$ cat src/rtl/uc_secuenciador.sv
// uc_secuenciador: single-cycle CPU control unit with I/O wait/timeout, HALT/resume and return-stack guard
module uc_secuenciador #(
  parameter int IO_TIMEOUT  = 16,
  parameter int STACK_DEPTH = 16
) (
  input  logic       clk,
  input  logic       reset,
  input  logic [5:0] opcode,
  input  logic       z,
  input  logic       start,
  input  logic       io_ack,
  output logic       s_inc,
  output logic       we3,
  output logic       wez,
  output logic       pushsignal,
  output logic       popsignal,
  output logic       s_stack,
  output logic       we4,
  output logic [1:0] s_inm,
  output logic [2:0] op_alu,
  output logic       pc_hold,
  output logic       io_rd,
  output logic       io_wr,
  output logic       halted,
  output logic       io_timeout,
  output logic       stack_err
);
  localparam int CW = $clog2(IO_TIMEOUT);
  localparam int DW = $clog2(STACK_DEPTH + 1);
  typedef enum logic [1:0] {RUN, IO_WAIT, HALT} state_t;
  state_t r_state, w_next;
  logic [CW-1:0] r_cnt;
  logic [DW-1:0] r_depth;
  logic r_is_in, r_io_timeout, r_stack_err;
  logic w_inc, w_dec, w_set_to, w_set_se;
  assign halted     = (r_state == HALT);
  assign io_timeout = r_io_timeout;
  assign stack_err  = r_stack_err;
  always_comb begin
    w_next     = r_state;
    s_inc      = 1'b1;
    we3        = 1'b0;
    wez        = 1'b0;
    pushsignal = 1'b0;
    popsignal  = 1'b0;
    s_stack    = 1'b0;
    we4        = 1'b0;
    s_inm      = 2'b00;
    op_alu     = 3'b000;
    pc_hold    = 1'b0;
    io_rd      = 1'b0;
    io_wr      = 1'b0;
    w_inc      = 1'b0;
    w_dec      = 1'b0;
    w_set_to   = 1'b0;
    w_set_se   = 1'b0;
    if (!reset) begin
      pc_hold = 1'b1;
    end else begin
      case (r_state)
        RUN: begin
          if (opcode[5:3] == 3'b000) begin
            op_alu = opcode[2:0];
            we3    = 1'b1;
            wez    = 1'b1;
          end else begin
            case (opcode)
              6'b001000: begin we3 = 1'b1; s_inm = 2'b01; end
              6'b001001: begin we3 = 1'b1; s_inm = 2'b10; end
              6'b001010: we4 = 1'b1;
              6'b001011: begin io_rd = 1'b1; pc_hold = 1'b1; w_next = IO_WAIT; end
              6'b001100: begin io_wr = 1'b1; pc_hold = 1'b1; w_next = IO_WAIT; end
              6'b010000: s_inc = 1'b0;
              6'b010001: s_inc = ~z;
              6'b010010: s_inc = z;
              6'b010011: begin
                // the jump is taken even when the push is suppressed
                s_inc = 1'b0;
                if (r_depth == DW'(STACK_DEPTH)) w_set_se = 1'b1;
                else begin pushsignal = 1'b1; w_inc = 1'b1; end
              end
              6'b010100: begin
                if (r_depth == '0) w_set_se = 1'b1;
                else begin popsignal = 1'b1; s_stack = 1'b1; w_dec = 1'b1; end
              end
              6'b111111: begin pc_hold = 1'b1; w_next = HALT; end
              default: ;
            endcase
          end
        end
        IO_WAIT: begin
          io_rd   = r_is_in;
          io_wr   = ~r_is_in;
          pc_hold = 1'b1;
          // ack wins over a simultaneous timeout
          if (io_ack) begin
            pc_hold = 1'b0;
            we3     = r_is_in;
            s_inm   = r_is_in ? 2'b11 : 2'b00;
            w_next  = RUN;
          end else if (r_cnt == CW'(IO_TIMEOUT - 1)) begin
            pc_hold  = 1'b0;
            w_set_to = 1'b1;
            w_next   = RUN;
          end
        end
        HALT: begin
          pc_hold = 1'b1;
          w_next  = start ? RUN : HALT;
        end
        default: w_next = RUN;
      endcase
    end
  end
  always_ff @(posedge clk or negedge reset) begin
    if (!reset) begin
      r_state      <= RUN;
      r_cnt        <= '0;
      r_depth      <= '0;
      r_is_in      <= 1'b0;
      r_io_timeout <= 1'b0;
      r_stack_err  <= 1'b0;
    end else begin
      r_state      <= w_next;
      r_cnt        <= (r_state == IO_WAIT && w_next == IO_WAIT) ? r_cnt + 1'b1 : '0;
      r_depth      <= w_inc ? r_depth + 1'b1 : w_dec ? r_depth - 1'b1 : r_depth;
      r_is_in      <= (r_state == RUN) ? (opcode == 6'b001011) : r_is_in;
      r_io_timeout <= w_set_to | (r_io_timeout & ~start);
      r_stack_err  <= w_set_se | (r_stack_err & ~start);
    end
  end
endmodule

$ cat config.mk
export PLATFORM = asap7
export DESIGN_NAME = uc_secuenciador
export DESIGN_NICKNAME = d
export VERILOG_FILES = /design/src/rtl/uc_secuenciador.sv
export SDC_FILE = /design/constraint.sdc
export NUM_CORES = 1
export LEC_CHECK = 0
export ABC_AREA = 1
export BUFFER_PORTS_ARGS = -buffer_cell BUFx2_ASAP7_75t_R
export CORE_MARGIN = 1
export CORE_UTILIZATION = 50
export CORNER = TC
export CTS_BUF_LIST = BUFx4_ASAP7_75t_R
export CTS_CLUSTER_DIAMETER = 8
export CTS_CLUSTER_SIZE = 40
export DETAILED_ROUTE_END_ITERATION = 7
export PLACE_DENSITY = 0.73
export SLEW_MARGIN = 20
export SYNTH_ARGS = -nofsm -noshare
export SYNTH_HDL_FRONTEND = slang
export SYNTH_SLANG_ARGS = --single-unit
$ cat constraint.sdc
# times in ps, capacitances in fF
create_clock -name clk -period 490 [get_ports clk]
set_input_delay 147 -clock clk [delete_from_list [all_inputs] [get_ports clk]]
set_output_delay 147 -clock clk [all_outputs]
set_load 1 [all_outputs]
==> results.cfg, run 1 <==
[status]
status = complete, no violations

[cts]
cts_root_buffer = BUFx4
cts_resized = 0
clkSinkCount = 14
hold_buffers = 0
clkLatencyLatePin_ps = 49
htree_levels = 1
postCtsSetupRepairBufs = 0
tritoncts = built
clk_path_buf_depth = 2
cts_made_buffers = 3
clk_pin_slew_ps = 19

[critical_path]
rrSetupSlack_ps = 93
r2r_cells = 11
crit_start = opcode[4]
critPathLaunchType = primary input
endpoint_kind = output port
arrival_ps = 320
crit_type = primary input to output port
timing.rr.start = r_depth[0]$_DFFE_PN0P_
crit_required_ps = 343
rr_endpoint = r_depth[3]$_DFFE_PN0P_
path_max_fanout = 5
crit_end = pc_hold

[placement]
gp_congestion = 0.540
hpwlAfterDp_um = 301
io_buffers = 28
place_inst = 239

[hold_path]
worstHoldPathType = flop to flop

[floorplan]
start_util_pct = 53.3
core_area_um2 = 36.9
die_x_um = 8.27
rows = 22
io_pins = 29
die_area_um2 = 68.4
die_y_um = 8.27

[logic_synthesis]
synthesis.area_um2 = 19.7
yosys-top-cells-area = DFFASRHQNx1 27%, NOR2x1 8.0%, OAI21x1 7.1%
yosysMostFrequentCell = INVx1
yosysTopAreaCellShare_pct = 27.0
synth_async_sr_flop_share_pct = 100
yosys_warnings = 1
postSynthCellCount = 156
yosysTopAreaCell = DFFASRHQNx1
ys_seq_elements = 14
synth-seq-area-share_pct = 27.0
synthTopCellsByCount = 24 x INVx1, 18 x NOR2x1, 14 x DFFASRHQNx1, 14 x NAND2x1, 13 x AND3x1
syn_avg_cell_area_um2 = 0.126
synth_flop_cell = DFFASRHQNx1
synthDistinctLibCells = 30

[global_route]
track_usage_pct = 6.84
grt_pass1_wl_um = 599
overflow = 0
grt_pass1_vias = 1396
grt_max_degree = 19

[sta]
tightest_slew_ps = 90.4
setup_tns_ps = 0
fmax_mhz = 2140
finalHoldViolations = 0
slew_viol_final = 0
relSlewSlack_pct = 71.8
setup_viol = 0
finalCritPeriodShare_pct = 95.3
grt_setup_unrepaired = false
min_period_ps = 467
clock_skew_ps = 1.89

[layout]
fill_cells = 219
final_layout_size_suffix_gt1_share_pct = 29.6
multiInputGateArea_um2 = 12.3
ff_latch_area_um2 = 5.31
antenna_cells = 0
syn_to_final_growth_pct = 20.0
finalNonFillerCells = 243
fin_nets = 213

[power_and_ir_drop]
leakage_nw = 17.5
peakVddDrop_v = 0.00128
power_density_nw_per_um2 = 4590

[drt]
dr_wl_m3_um = 166
wl_per_cell_um = 1.42
wirelength_um = 344
vias = 1405
avgViaCountPerCell = 5.78
first_pass_iters = 2
postRouteAntennaNets = 0
drc = 0
wl_m2_um = 130
wl_m4_um = 35
drt_iter0_drc = 25

[flow_run]
cap_violations = 0
==> per-layer routing <==
| layer | share of wire, % | vias to the layer above | track usage [%] |
|---|---|---|---|
| M7 | 0 | - | 0 |
| M1 | - | 567 | - |
| M4 | 10 | 10 | 3.01 |
| M6 | 0 | 0 | 0 |
| M2 | 38 | 760 | 15.0 |
| M5 | 3.2 | 0 | 2.26 |
| M3 | 48 | 68 | 13.2 |
==> state kept, by name, summed over array words and instances (netlist names) <==
| signal | cells |
|---|---|
| stack_err | 1 |
| r_state | 2 |
| r_cnt | 4 |
| io_timeout | 1 |
| r_depth | 5 |
| r_is_in | 1 |
==> power by group <==
| group | switching [mW] | internal (mW) | total (mW) |
|---|---|---|---|
| clock | 0.0117 | 0.0116 | 0.0232 |
| combinational | 0.0296 | 0.0155 | 0.0452 |
| sequential | 0.00895 | 0.0309 | 0.0398 |
| total | 0.0502 | 0.0580 | 0.108 |
==> per-stage QoR <==
stage	area, um^2	hold WS (ps)	setup WS (ps)	utilization, %	total power, mW
floorplan	20.2	60.5	47.5	-	0.0793
global placement	23.2	62.7	27.2	62.9	0.0852
detailed placement	23.2	63.0	23.2	62.9	0.0859
CTS	23.6	62.7	23.1	63.9	0.109
global route	23.6	66.3	14.8	63.9	0.113
finish	23.6	62.6	22.8	63.9	0.108
==> final cells by class <==
class                   count  share of cell area [%]
multi-input cells         108                    52.3
flip-flops and latches     14                    22.5
tie cells                  14                    2.60
inverters                  28                    5.88
repair buffers             31                    9.77
well taps                  44                    5.44
clock inverters             1                   0.247
clock buffers               3                    1.30
==> critical path, cell delays in order <==
cell and delay (ps):
BUFx2 23, NOR2x1 24, AND3x1 40, NAND2x1 16, NAND2x1 20, OAI21x1 14, NAND2x1 14, BUFx2 21
==> worst min-delay path by stage <==
stage                              from                  end  depth (start not counted)
floorplan           r_is_in$_DFFE_PN0P_  r_is_in$_DFFE_PN0P_                          1
global placement    r_is_in$_DFFE_PN0P_  r_is_in$_DFFE_PN0P_                          1
detailed placement  r_is_in$_DFFE_PN0P_  r_is_in$_DFFE_PN0P_                          1
CTS                 r_is_in$_DFFE_PN0P_  r_is_in$_DFFE_PN0P_                          1
global route        r_is_in$_DFFE_PN0P_  r_is_in$_DFFE_PN0P_                          1
finish              r_is_in$_DFFE_PN0P_  r_is_in$_DFFE_PN0P_                          1
==> cells by family after synthesis <==
family	after synthesis	share of synthesized area (%)
adders and majority gates	2	2.08
other	1	0.223
and+or+nand+nor	76	42.8
buffers and inverters	33	10.1
AOI/OAI and AO/OA	30	17.8
DFF	14	27.0
==> cell usage in the layout, fill, tap and decap left out, types with 6 or more instances in the layout <==
cell	n
AND3x1	13
AOI21x1	6
BUFx2	28
DFFASRHQNx1	14
INVx1	24
NAND2x1	14
NAND2x2	9
NOR2x1	18
OAI21x1	12
TIEHIx1	14
Note: power is estimated with default switching activity, not from simulation.
==> inputs of run 2 (changes only) <==
MAX_ROUTING_LAYER = M5   (was unset)
==> run 2 against run 1 <==
Setup slack gained 0.35 ps. Final area stayed put. Global-route usage rose by 2.0 points. Sequential share of layout area unchanged. First-iteration DRC count is 28% higher. Largest power group unchanged. Total power increased by 0.57%. Count of clock-buffer cells in the layout stayed put. Hold slack gained 0.77 ps. Maximum frequency about the same. Die area is the same.
==> results.cfg, run 2 (same netlist as run 1, synthesis figures left out) <==
[floorplan]
die_y_um = 8.27
start_util_pct = 53.3
io_pins = 29
core_area_um2 = 36.9
die_x_um = 8.27
die_area_um2 = 68.4
rows = 22

[critical_path]
crit_family = simple AND/OR/NAND/NOR gates
critPathLaunchType = primary input
endpoint_kind = output port
crit_required_ps = 343
arrival_ps = 320
path_max_fanout = 5
crit_top_cell = NAND2x1
cp_cell_sequence = BUFx2 > NOR2x1 > AND3x1 > NAND2x1 > NAND2x1 > OAI21x1 > NAND2x1 > BUFx2
crit_slowest_cell = AND3x1
max_stage_delay_ps = 40
cp.buffers_inverters = 2
crit_type = primary input to output port

[placement]
place_inst = 239
gp_congestion = 0.598
hpwlAfterDp_um = 307
post-place-ws_ps = 24.3
io_buffers = 28
placed_cell_area_um2 = 23.2

[global_route]
track_usage_pct = 8.87
grt_pass1_wl_um = 593
overflow = 0
grt_pass1_vias = 1388
grt_max_degree = 19

[status]
status = complete, no violations

[layout]
layout_common_cells = 28 x BUFx2, 24 x INVx1, 18 x NOR2x1
fin_nets = 213
final_layout_size_suffix_gt1_share_pct = 29.6
final_common_cell = BUFx2
syn_to_final_growth_pct = 20.0
largest_reg_flops = 5
fill_cells = 215
antenna_cells = 0
largestRegisters = r_depth (5), r_cnt (4), r_state (2)
registers.top_by_ff_count = r_depth
multiInputGateArea_um2 = 12.3
final_util_pct = 63.9
design_area_um2 = 23.6
ff_latch_area_um2 = 5.31
finalNonFillerCells = 243

[sta]
relSlewSlack_pct = 71.3
clock_skew_ps = 1.83
min_period_ps = 467
slew_viol_final = 0
worst_slack_ps = 23.2
tightest_slew_ps = 91.8
setup_viol = 0
setup_tns_ps = 0
finalHoldViolations = 0
grt_setup_unrepaired = false
holdWs_ps = 63.3
finalCritPeriodShare_pct = 95.3
fmax_mhz = 2140

[cts]
clk_path_buf_depth = 2
postCtsSetupRepairBufs = 0
tritoncts = built
htree_levels = 1
clkSinkCount = 14
cts_root_buffer = BUFx4
cts_resized = 0
clk_pin_slew_ps = 19
hold_buffers = 0
cts_made_buffers = 3
clkLatencyLatePin_ps = 49

[drt]
avgViaCountPerCell = 5.77
drc = 0
first_pass_iters = 3
wl_m4_um = 23
postRouteAntennaNets = 0
vias = 1403
dr_wl_m3_um = 175
topRoutingLayerUsed = M5
drt_iter0_drc = 32
wirelength_um = 358
wl_m2_um = 146
wl_per_cell_um = 1.47

[power_and_ir_drop]
peakVddDrop_v = 0.00123
totalPowerFinal_mw = 0.109
leakage_nw = 17.5
power_density_nw_per_um2 = 4620

[hold_path]
worstHoldPathType = flop to flop

[flow_run]
cap_violations = 0
run 2: cell counts in the layout (fill, tap and decap cells not counted):
Identical to the previous run, type by type.
run 2: layout make-up:
class	instances	share of cell area, %
multi-input combinational	108	52.3
sequential	14	22.5
timing repair buffer	31	9.77
inverter	28	5.88
tap	44	5.44
tie	14	2.60
clock buffer	3	1.30
clock inverter	1	0.247
run 2: per-layer routing:
metal  vias to the layer above  GRT usage [%]
M7                           -              -
M6                           0              -
M5                           0           2.26
M4                          13           1.78
M3                          60           13.5
M2                         763           15.6
M1                         567              -
run 2: final timing paths:
path	from	endpoint	slack [ps]	cells past startpoint
setup / recovery	opcode[4]	pc_hold	23	8
hold / removal	r_is_in$_DFFE_PN0P_	r_is_in$_DFFE_PN0P_	63	1
setup reg to reg	r_depth[0]$_DFFE_PN0P_	r_depth[3]$_DFFE_PN0P_	88	11
hold reg to reg	r_is_in$_DFFE_PN0P_	r_is_in$_DFFE_PN0P_	63	1
max in group asynchronous	reset	io_timeout$_DFF_PN0_	344	2
min in group asynchronous	reset	r_state[1]$_DFF_PN0_	126	2
run 2: worst register-to-register path, delay by kind of cell, from the launching register on:
kind	cells	stage delay (ps)
AND/OR/NAND/NOR	6	144
adder cells (fa/ha/maj)	2	93
AO/OA/AOI/OAI	2	34
flip-flops	1	83
buffers and inverters	1	32
run 2: report_power, final:
part	leakage, nW	switching, mW	internal, mW
registers	2.20	0.00892	0.0309
logic	14.9	0.0301	0.0156
clock network	0.409	0.0118	0.0116
total	17.5	0.0508	0.0580
